$ cat config.mk
export PLATFORM = asap7
export DESIGN_NAME = rr_mux_arbiter
export DESIGN_NICKNAME = d
export VERILOG_FILES = /design/src/rtl/rr_mux_arbiter.sv
export SDC_FILE = /design/constraint.sdc
export NUM_CORES = 1
export LEC_CHECK = 0
export BUFFER_PORTS_ARGS = -buffer_cell BUFx2_ASAP7_75t_R
export CORE_ASPECT_RATIO = 1.5
export CORE_MARGIN = 1
export CORE_UTILIZATION = 45
export CORNER = TC
export DETAILED_ROUTE_END_ITERATION = 10
export PLACE_DENSITY_LB_ADDON = 0.12
export SLEW_MARGIN = 20
export SYNTH_ARGS = -nofsm -noshare
export SYNTH_HDL_FRONTEND = slang
export SYNTH_SLANG_ARGS = --single-unit
$ cat constraint.sdc
# times in ps, capacitances in fF
create_clock -name clk -period 820 [get_ports clk]
set_input_delay 41 -clock clk [delete_from_list [all_inputs] [get_ports clk]]
set_output_delay 41 -clock clk [all_outputs]
set_load 0.5 [all_outputs]
$ cat src/rtl/rr_mux_arbiter.sv
// Round-robin arbiter for four requesters sharing a 4:1 mux datapath.
// Registered one-hot grant and binary select, with a bounded hold time per owner.
module rr_mux_arbiter #(
  parameter int unsigned DW       = 1,
  parameter int unsigned MAX_HOLD = 8
) (
  input  logic            clk,
  input  logic            rst,
  input  logic [3:0]      req,
  input  logic [4*DW-1:0] in_data,
  output logic [3:0]      gnt,
  output logic [1:0]      sel,
  output logic [DW-1:0]   y,
  output logic            busy
);

  localparam int unsigned HW = (MAX_HOLD > 0) ? $clog2(MAX_HOLD + 1) : 1;
  localparam logic [HW-1:0] HOLD_MAX = HW'(MAX_HOLD);

  typedef enum logic {IDLE, GRANT} state_t;

  state_t        state, state_n;
  logic [1:0]    ptr, ptr_n, sel_n, win, next_ptr;
  logic [3:0]    gnt_n, others;
  logic          busy_n, owner_req, at_limit;
  logic [HW-1:0] hold_cnt, hold_n;

  // First asserted request in the order start, start+1, start+2, start+3 (mod 4).
  function automatic logic [1:0] rr_pick(input logic [3:0] r, input logic [1:0] start);
    logic [1:0] idx;
    rr_pick = start;
    for (int unsigned k = 4; k > 0; k--) begin
      idx = start + 2'(k - 1);
      if (r[idx]) rr_pick = idx;
    end
  endfunction

  always_comb begin
    state_n   = state;
    ptr_n     = ptr;
    sel_n     = sel;
    gnt_n     = gnt;
    busy_n    = busy;
    hold_n    = hold_cnt;
    win       = '0;
    next_ptr  = sel + 2'd1;
    others    = req & ~gnt;
    owner_req = |(req & gnt);
    at_limit  = (MAX_HOLD != 0) && (hold_cnt == HOLD_MAX);
    case (state)
      IDLE: begin
        if (|req) begin
          win     = rr_pick(req, ptr);
          gnt_n   = 4'b0001 << win;
          sel_n   = win;
          busy_n  = 1'b1;
          hold_n  = HW'(1);
          state_n = GRANT;
        end
      end
      GRANT: begin
        // Release and preemption share one path: the owner goes to the back of the line.
        if (!owner_req || (at_limit && |others)) begin
          ptr_n = next_ptr;
          if (|others) begin
            win    = rr_pick(others, next_ptr);
            gnt_n  = 4'b0001 << win;
            sel_n  = win;
            hold_n = HW'(1);
          end else begin
            gnt_n   = '0;
            busy_n  = 1'b0;
            state_n = IDLE;
          end
        end else if (MAX_HOLD != 0 && hold_cnt != HOLD_MAX) begin
          hold_n = hold_cnt + HW'(1);
        end
      end
      default: state_n = IDLE;
    endcase
  end

  always_ff @(posedge clk or posedge rst) begin
    if (rst) begin
      state    <= IDLE;
      ptr      <= '0;
      sel      <= '0;
      gnt      <= '0;
      busy     <= 1'b0;
      hold_cnt <= '0;
    end else begin
      state    <= state_n;
      ptr      <= ptr_n;
      sel      <= sel_n;
      gnt      <= gnt_n;
      busy     <= busy_n;
      hold_cnt <= hold_n;
    end
  end

  always_comb begin
    y = '0;
    if (busy) y = in_data[sel*DW +: DW];
  end

endmodule

==> results of run 1 <==
## stage by stage
stage	util, %	area, um^2	cells	total power, uW	setup WS [ps]
finish	55.0	21.3	221	173	514
global placement	54.0	21.0	217	157	521
detailed placement	54.0	21.0	217	158	516
CTS	55.0	21.3	221	173	514
global route	55.0	21.3	221	180	507
floorplan	-	18.9	153	144	543
## cells by family after synthesis
logic type	after synthesis	synth area share, %
compound gates	57	40.2
buf+inv	27	9.00
simple gates	39	20.0
other cells	1	0.239
fa+ha+maj	1	0.717
xor+xnor	1	0.876
flops	14	29.0
## worst max-delay path, stage by stage (launching register included)
cell and delay, ps:
DFFASRHQNx1 88, AND2x2 35, AO21x1 21, OR2x2 22, OA211x2 34, BUFx2 19
## routing by layer
layer / global-route usage, % / share of wire (%)
M2: 13.7 / 30
M3: 17.6 / 59
M4: 1.81 / 6.3
M5: 2.60 / 3.9
M6: 0 / 0
M7: 0 / 0
## flip-flops by register name, summed over array words and instances (netlist names)
| register | cells |
|---|---|
| sel | 2 |
| hold_cnt | 4 |
| ptr | 2 |
| gnt | 4 |
| state | 1 |
| busy | 1 |
## worst paths after layout
path,slack [ps],to,cells past startpoint,startpoint
setup reg to reg,515,gnt[1],5,gnt[3]
hold / removal,21,busy,2,rst
max in group asynchronous,774,gnt[2],2,rst
min in group clk,62,gnt[2],4,req[1]
hold reg to reg,75,hold_cnt[3],2,hold_cnt[3]
setup / recovery,514,y,5,sel[1]
## cell type report
cell class / count / area (um^2) / area share, %
Multi-Input combinational cell: 98 / 11.3 / 53.0
Sequential cell: 14 / 5.31 / 24.9
Tap cell: 56 / 1.63 / 7.65
Timing Repair Buffer: 17 / 1.24 / 5.81
Inverter: 18 / 0.846 / 3.96
Tie cell: 14 / 0.612 / 2.87
Clock buffer: 4 / 0.394 / 1.84
## power by group through the flow
stage / sequential [uW] / clock, uW / combinational [uW]
5_1_grt: 50.1 / 15.5 / 114
3_3_place_gp: 49.2 / 0 / 108
2_1_floorplan: 40.2 / 0 / 104
4_1_cts: 49.0 / 14.9 / 109
6_report: 49.1 / 14.8 / 110
3_5_place_dp: 49.6 / 0 / 109
## layout by cell type (no fill, tap or decap), types with 2 or more instances in the layout
master	count
OAI21x1	2
TIEHIx1	14
DFFASRHQNx1	14
AOI22x1	7
OR3x1	4
NAND2x1	7
AO222x2	2
AO221x1	2
AO221x2	5
NOR2x1	4
AND3x1	5
OA211x2	3
AND4x1	3
INVx1	14
AO22x1	5
INVx2	4
AND2x2	7
AO21x1	8
AOI21x1	4
OA21x2	8
OR2x2	3
OR4x1	2
AO32x1	4
BUFx2	20
==> impl_metrics.py, run 1 <==
metrics = {
    "run_status": {
        "status": "completed",
    },
    "synthesis": {
        "ys_seq_elements": 14,
        "synth_cells": 140,
        "yosysSeqAreaShare_pct": 29.0,
        "async_flop_share_pct": 100,
        "yosysTopAreaCell": "DFFASRHQNx1",
        "ys_warn_count": 1,
        "synth_common_cells": "14 x DFFASRHQNx1, 14 x INVx1, 8 x AO21x1, 8 x OA21x2",
        "synth-main-ff-cell": "DFFASRHQNx1",
        "yosysUniqueCellTypes": 40,
        "synthTopCellsByArea": "DFFASRHQNx1 29%, AOI22x1 5.6%, OA21x2 4.5%",
        "yosysTopAreaCellShare_pct": 29.0,
        "syn_avg_cell_area_um2": 0.131,
        "syn_area_um2": 18.3,
    },
    "sta": {
        "rsz0062_at_grt": "false",
        "slew_headroom_pct": 58.3,
        "whs_ps": 20.9,
        "period_share_pct": 37.3,
        "worst_pin_slew_ps": 133,
        "min_period_ps": 306,
        "finalSetupViolCount": 0,
        "finalClockSkew_ps": 3.04,
        "hold_viol_final": 0,
        "max_freq_mhz": 3270,
        "drv_slew": 0,
        "tns_ps": 0,
    },
    "routing": {
        "wl_m2_um": 126,
        "drtIter0Drc": 52,
        "totalWireLength_um": 415,
        "wl_m3_um": 245,
        "m4_length_um": 26,
        "ant_nets": 0,
        "dr.pass1.iters": 2,
        "detail_route.wl_per_cell_um": 1.88,
        "drc": 0,
        "viasPerCell": 6.76,
        "vias": 1495,
    },
    "grt": {
        "grtUsageTotal_pct": 7.51,
        "grt_max_degree": 18,
        "grt_pass1_vias": 1431,
        "overflow": 0,
        "grt_pass1_wl_um": 675,
    },
    "floorplan": {
        "die_h_um": 9.81,
        "fp-row-count": 28,
        "die-area_um2": 70.7,
        "boundaryPins": 18,
        "die_x_um": 7.21,
        "start_util_pct": 47.2,
        "core-area_um2": 38.8,
    },
    "clock_network": {
        "cts-htree-levels": 1,
        "worstSkewPairLatency_ps": 44,
        "cts_setup_buffers": 0,
        "cts-resized-gates": 0,
        "cts_tree": "done",
        "hold_buffers": 0,
        "clock_sinks": 14,
        "cts_made_buffers": 3,
        "clkSlewWorstSetupHoldPaths_ps": 28,
        "clockRootBuffer": "BUFx2",
        "cts.path.max_buffers": 2,
    },
    "worst_hold_path": {
        "hp-class": "input pin to async pin",
    },
    "finish": {
        "fill_cells": 236,
        "area_growth_syn_to_layout_pct": 16.6,
        "finalNetCount": 176,
        "drive_gt1_share_pct": 38.2,
        "antenna_cells": 0,
    },
    "setup_path": {
        "worstSetupStartpointType": "register",
        "critPathMaxFanout": 7,
        "path_class": "register to output pin",
        "critPathArrivalTime_ps": 265,
        "end_kind": "output pin",
        "worstPathRequired_ps": 779,
    },
    "pwr": {
        "switchingPower_uw": 74.9,
        "p_seq_share_pct": 28.3,
        "p_leak_uw": 0.0130,
        "clockPowerShare_pct": 8.5,
        "vdd_drop_max_v": 0.00186,
        "power_frac_comb_pct": 63.2,
        "internal_power_uw": 98.5,
        "p_sw_share_pct": 43.2,
        "powerDensity_nw_per_um2": 8120,
    },
    "job": {
        "maxCapViolations": 0,
    },
    "place": {
        "dp_hpwl_um": 332,
        "portBuffers": 17,
        "gp_congestion": 0.525,
    },
}
(Power assumes the default switching activity.)
==> inputs of run 2 (changes only) <==
--- a/config.mk
+++ b/config.mk
@@ -5,6 +5,7 @@
 export SDC_FILE = /design/constraint.sdc
 export NUM_CORES = 1
 export LEC_CHECK = 0
+export ABC_AREA = 1
 export BUFFER_PORTS_ARGS = -buffer_cell BUFx2_ASAP7_75t_R
 export CORE_ASPECT_RATIO = 1.5
 export CORE_MARGIN = 1
==> constraint.sdc (replaced) <==
# times in ps, capacitances in fF
create_clock -name clk -period 315 [get_ports clk]
set_input_delay 15.75 -clock clk [delete_from_list [all_inputs] [get_ports clk]]
set_output_delay 15.75 -clock clk [all_outputs]
set_load 0.5 [all_outputs]
==> impl_metrics.py, run 2 <==
metrics = {
    "finish": {
        "finalNetCount": 249,
        "antenna_cells": 0,
        "multi_input_area_um2": 16.1,
        "seq_area_um2": 5.31,
        "drive_gt1_share_pct": 31.6,
        "post-route-util_pct": 55.1,
        "area_growth_syn_to_layout_pct": 17.0,
        "most-common-layout-cells": "24 x NAND2x1, 24 x AOI21x1, 23 x NOR2x1",
        "fin_area_um2": 28.0,
        "reg_top3": "gnt (4), hold_cnt (4)",
        "fill_cells": 321,
    },
    "floorplan": {
        "start_util_pct": 47.1,
        "die_h_um": 10.9,
        "core-area_um2": 50.9,
        "fp-row-count": 32,
        "boundaryPins": 18,
        "die_x_um": 7.96,
        "die-area_um2": 87.0,
    },
    "synthesis": {
        "yosysSeqAreaShare_pct": 22.2,
        "synth_simple_gate_area_share_pct": 34.4,
        "syn_area_um2": 24.0,
        "syn_avg_cell_area_um2": 0.122,
        "synth_comb_area_leader": "simple AND/OR/NAND/NOR gates",
        "synth_xor_xnor_area_share_pct": 3.41,
        "synthTopCellsByArea": "DFFASRHQNx1 22%, AOI21x1 12%, OAI21x1 9.7%",
        "synth-compound-area-share_pct": 28.9,
        "ys_warn_count": 1,
        "synth-main-ff-cell": "DFFASRHQNx1",
        "yosysUniqueCellTypes": 32,
        "synth_cells": 197,
        "synth_adder_area_share_pct": 0.548,
        "yosysTopAreaCellShare_pct": 22.2,
        "yosysTopAreaCell": "DFFASRHQNx1",
        "ys_seq_elements": 14,
        "async_flop_share_pct": 100,
        "synth_common_cells": "24 x AOI21x1, 24 x NAND2x1, 23 x NOR2x1",
    },
    "setup_path": {
        "worstPathCellList": "BUFx3 > INVx2 > AO22x1 > OR2x6 > NAND2x2 > NAND2x2 > OA21x2 > AND2x4 > AOI21x1",
        "end_kind": "register",
        "slowest_delay_ps": 72,
        "path_class": "register to register",
        "worstPathRequired_ps": 340,
        "critPathArrivalTime_ps": 326,
        "cp_slowest_cell": "DFFASRHQNx1",
        "worstSetupStartpointType": "register",
        "cpLargestDelayFamily": "simple AND/OR/NAND/NOR gates",
        "critPathMaxFanout": 8,
        "crit_top_cell": "NAND2x2",
        "crit_buf_inv": 2,
    },
    "clock_network": {
        "cts-resized-gates": 0,
        "cts-htree-levels": 1,
        "worstSkewPairLatency_ps": 42,
        "cts.path.max_buffers": 2,
        "clock_sinks": 14,
        "cts_made_buffers": 3,
        "cts_tree": "done",
        "clockRootBuffer": "BUFx2",
        "clkSlewWorstSetupHoldPaths_ps": 24,
    },
    "grt": {
        "grt_pass1_wl_um": 718,
        "overflow": 0,
        "grt_max_degree": 15,
        "grt_pass1_vias": 1632,
        "grtUsageTotal_pct": 6.58,
    },
    "job": {
        "maxCapViolations": 0,
    },
    "place": {
        "dp_hpwl_um": 369,
        "post_dp_cell_area_um2": 27.6,
        "gp_congestion": 0.532,
        "portBuffers": 17,
        "dp_slack_ps": 10.5,
    },
    "routing": {
        "ant_nets": 0,
        "m4_length_um": 12,
        "wl_m2_um": 155,
        "wl_m3_um": 236,
        "detail_route.wl_per_cell_um": 1.40,
        "drc": 0,
        "viasPerCell": 5.62,
        "dr.pass1.iters": 2,
        "drtIter0Drc": 28,
        "vias": 1693,
        "totalWireLength_um": 422,
    },
    "sta": {
        "finalSetupViolCount": 0,
        "slew_headroom_pct": 62.6,
        "setup_slack_ps": 14.3,
        "max_freq_mhz": 3330,
        "period_share_pct": 95.5,
        "tns_ps": 0,
        "finalClockSkew_ps": 2.90,
        "worst_pin_slew_ps": 120,
        "hold_viol_final": 0,
        "rsz0062_at_grt": "false",
        "min_period_ps": 301,
        "drv_slew": 0,
    },
    "run_status": {
        "status": "completed",
    },
    "worst_hold_path": {
        "hp-class": "input pin to async pin",
    },
}
## run 2: worst paths after layout
check	startpoint	endpoint	slack (ps)	cells past startpoint
setup / recovery	gnt[0]	gnt[3]	14	9
hold / removal	rst	hold_cnt[1]	14	3
setup reg to reg	gnt[0]	gnt[3]	14	9
hold reg to reg	hold_cnt[3]	hold_cnt[3]	63	1
max in group asynchronous	rst	ptr[0]	275	3
min in group clk	req[1]	state	38	5
## run 2: worst min-delay path, cell delays in order
cell and delay (ps):
BUFx2 15, BUFx2 17, INVx1 48
## run 2: cells by family (layout without fill, tap and decap cells)
family	count (synthesis)	count (layout)
AND/OR/NAND/NOR	78	78
buffers and inverters	36	63
XOR/XNOR	5	5
adder cells (fa/ha/maj)	1	1
other	1	14
flip-flops	14	14
AO/OA/AOI/OAI	62	62
## run 2: area by class of cell
type                       instances  area share, %
tie                               14           2.18
timing repair buffer              30           8.63
sequential                        14           18.9
inverter                          30           5.36
clock buffer                       3          0.780
tap                               64           6.66
multi-input combinational        146           57.5
## run 2: timing repair
action | in CTS | in global routing
hold buffers | 1 | 0
setup buffers | 0 | 2
endpoints found under the hold margin | 11 | 0
endpoints found under the setup margin | 0 | 2
## run 2: per-layer routing
metal,vias up,global-route usage (%),share of wire (%)
M2,942,13.8,37
M5,0,2.79,4.0
M7,-,0,0
M1,696,-,-
M6,0,0,0
M3,39,14.3,56
M4,16,0.699,2.8
## run 2: per-stage QoR
step                      hold slack (ps)  cells
final                                14.1    301
after global routing                 17.1    301
after CTS                            16.4    299
after floorplan                      23.4    210
after global placement               49.2    295
after detailed placement             48.9    295
Power of run 2 is left out: the tool's default activity adds up to more than one toggle a clock period on the data nets, which glitch-free logic cannot reach.
==> inputs of run 3 (changes only) <==
--- a/config.mk
+++ b/config.mk
@@ -12,7 +12,8 @@
 export CORE_UTILIZATION = 45
 export CORNER = TC
 export DETAILED_ROUTE_END_ITERATION = 10
-export PLACE_DENSITY_LB_ADDON = 0.12
+export PLACE_DENSITY = 0.74
+export SKIP_LAST_GASP = 1
 export SLEW_MARGIN = 20
 export SYNTH_ARGS = -nofsm -noshare
 export SYNTH_HDL_FRONTEND = slang
==> impl_metrics.py, run 3 (synthesized netlist as in run 2, its figures left out) <==
metrics = {
    "routing": {
        "totalWireLength_um": 405,
        "vias": 1637,
        "drc": 0,
        "dr.pass1.iters": 2,
        "ant_nets": 0,
        "drtIter0Drc": 35,
        "detail_route.wl_per_cell_um": 1.36,
        "viasPerCell": 5.49,
    },
    "floorplan": {
        "boundaryPins": 18,
        "fp-row-count": 32,
        "core-area_um2": 50.9,
        "die-area_um2": 87.0,
        "die_h_um": 10.9,
        "start_util_pct": 47.1,
        "die_x_um": 7.96,
    },
    "setup_path": {
        "worstPathCellList": "NAND2x1 > NOR2x1 > OAI21x1 > NAND2x1 > INVx1 > OAI21x1 > NAND3x1 > AOI21x1 > NAND2x1 > AOI21x1",
        "cp_slowest_cell": "DFFASRHQNx1",
        "end_kind": "register",
        "worst-path-stages": 10,
        "critPathMaxFanout": 4,
        "crit_buf_inv": 1,
        "cpLargestDelayFamily": "simple AND/OR/NAND/NOR gates",
        "path_class": "register to register",
        "worstPathRequired_ps": 352,
        "worstSetupStartpointType": "register",
        "slowest_delay_ps": 82,
        "crit_top_cell": "NAND2x1",
        "critPathArrivalTime_ps": 338,
        "rr_worst_depth": 10,
    },
    "sta": {
        "worst_pin_slew_ps": 118,
        "slew_headroom_pct": 63.3,
        "max_freq_mhz": 3320,
        "min_period_ps": 302,
        "finalClockSkew_ps": 2.66,
        "period_share_pct": 95.7,
        "hold_viol_final": 0,
        "drv_slew": 0,
        "whs_ps": 13.9,
        "rsz0062_at_grt": "false",
        "tns_ps": 0,
        "finalSetupViolCount": 0,
    },
    "clock_network": {
        "cts_tree": "done",
        "cts_made_buffers": 3,
        "clockRootBuffer": "BUFx2",
        "worstSkewPairLatency_ps": 42,
        "cts.path.max_buffers": 2,
        "cts_setup_buffers": 0,
        "clkSlewWorstSetupHoldPaths_ps": 24,
        "cts-htree-levels": 1,
        "hold_buffers": 1,
        "cts-resized-gates": 0,
        "clock_sinks": 14,
    },
    "grt": {
        "grt_pass1_vias": 1651,
        "grtUsageTotal_pct": 6.36,
        "grt_max_degree": 15,
        "overflow": 0,
        "use_m2_pct": 12.6,
        "grt_pass1_wl_um": 712,
        "grt.busiest_layer": "M3",
        "gr-usage-m3_pct": 14.5,
        "grtUsagem4_pct": 1.10,
    },
    "finish": {
        "most-common-layout-cells": "24 x NAND2x1, 24 x AOI21x1, 23 x NOR2x1",
        "reg_top3": "gnt (4), hold_cnt (4)",
        "finalNetCount": 246,
        "antenna_cells": 0,
        "fill_cells": 303,
        "drive_gt1_share_pct": 30.8,
        "seq_area_um2": 5.31,
        "area_growth_syn_to_layout_pct": 15.9,
        "multi_input_area_um2": 16.1,
    },
    "job": {
        "maxCapViolations": 0,
    },
    "worst_hold_path": {
        "hp-class": "input pin to async pin",
    },
    "place": {
        "portBuffers": 17,
        "dp_hpwl_um": 350,
        "gp_congestion": 0.497,
    },
    "run_status": {
        "status": "completed",
    },
}
-- run 3: final cells by class --
class	instances	share of cell area (%)
clock buffers	3	0.787
inverters	30	5.41
multi-input cells	146	58.0
flip-flops and latches	14	19.1
well taps	64	6.72
tie cells	14	2.20
repair buffers	27	7.77
-- run 3: through the flow --
stage	cell area [um^2]	std cells	util [%]	setup slack, ps
CTS	27.8	298	54.6	12.8
global placement	27.5	294	54.0	14.1
global route	27.8	298	54.6	1.68
finish	27.8	298	54.6	13.5
detailed placement	27.5	294	54.0	14.0
floorplan	24.5	210	-	18.9
-- run 3: routing by layer --
metal / up-vias / wire (um)
M7: - / 0
M6: 0 / 0
M5: 0 / 14
M4: 19 / 18
M3: 49 / 234
M2: 879 / 137
M1: 690 / -
-- run 3: worst register-to-register path, delay by kind of cell (launching register included) --
| kind | cells | stage delay [ps] |
|---|---|---|
| AOI/OAI and AO/OA | 4 | 72 |
| buffers and inverters | 1 | 15 |
| and+or+nand+nor | 5 | 128 |
| DFF | 1 | 82 |
-- run 3: final timing paths --
| path | from | end | slack, ps |
|---|---|---|---|
| setup / recovery | gnt[0] | gnt[1] | 13 |
| hold / removal | rst | ptr[0] | 14 |
| setup reg to reg | gnt[0] | gnt[1] | 13 |
| hold reg to reg | hold_cnt[3] | hold_cnt[3] | 61 |
| max in group asynchronous | rst | sel[1] | 276 |
| min in group clk | req[1] | state | 39 |
Power of run 3 is left out for the same reason.
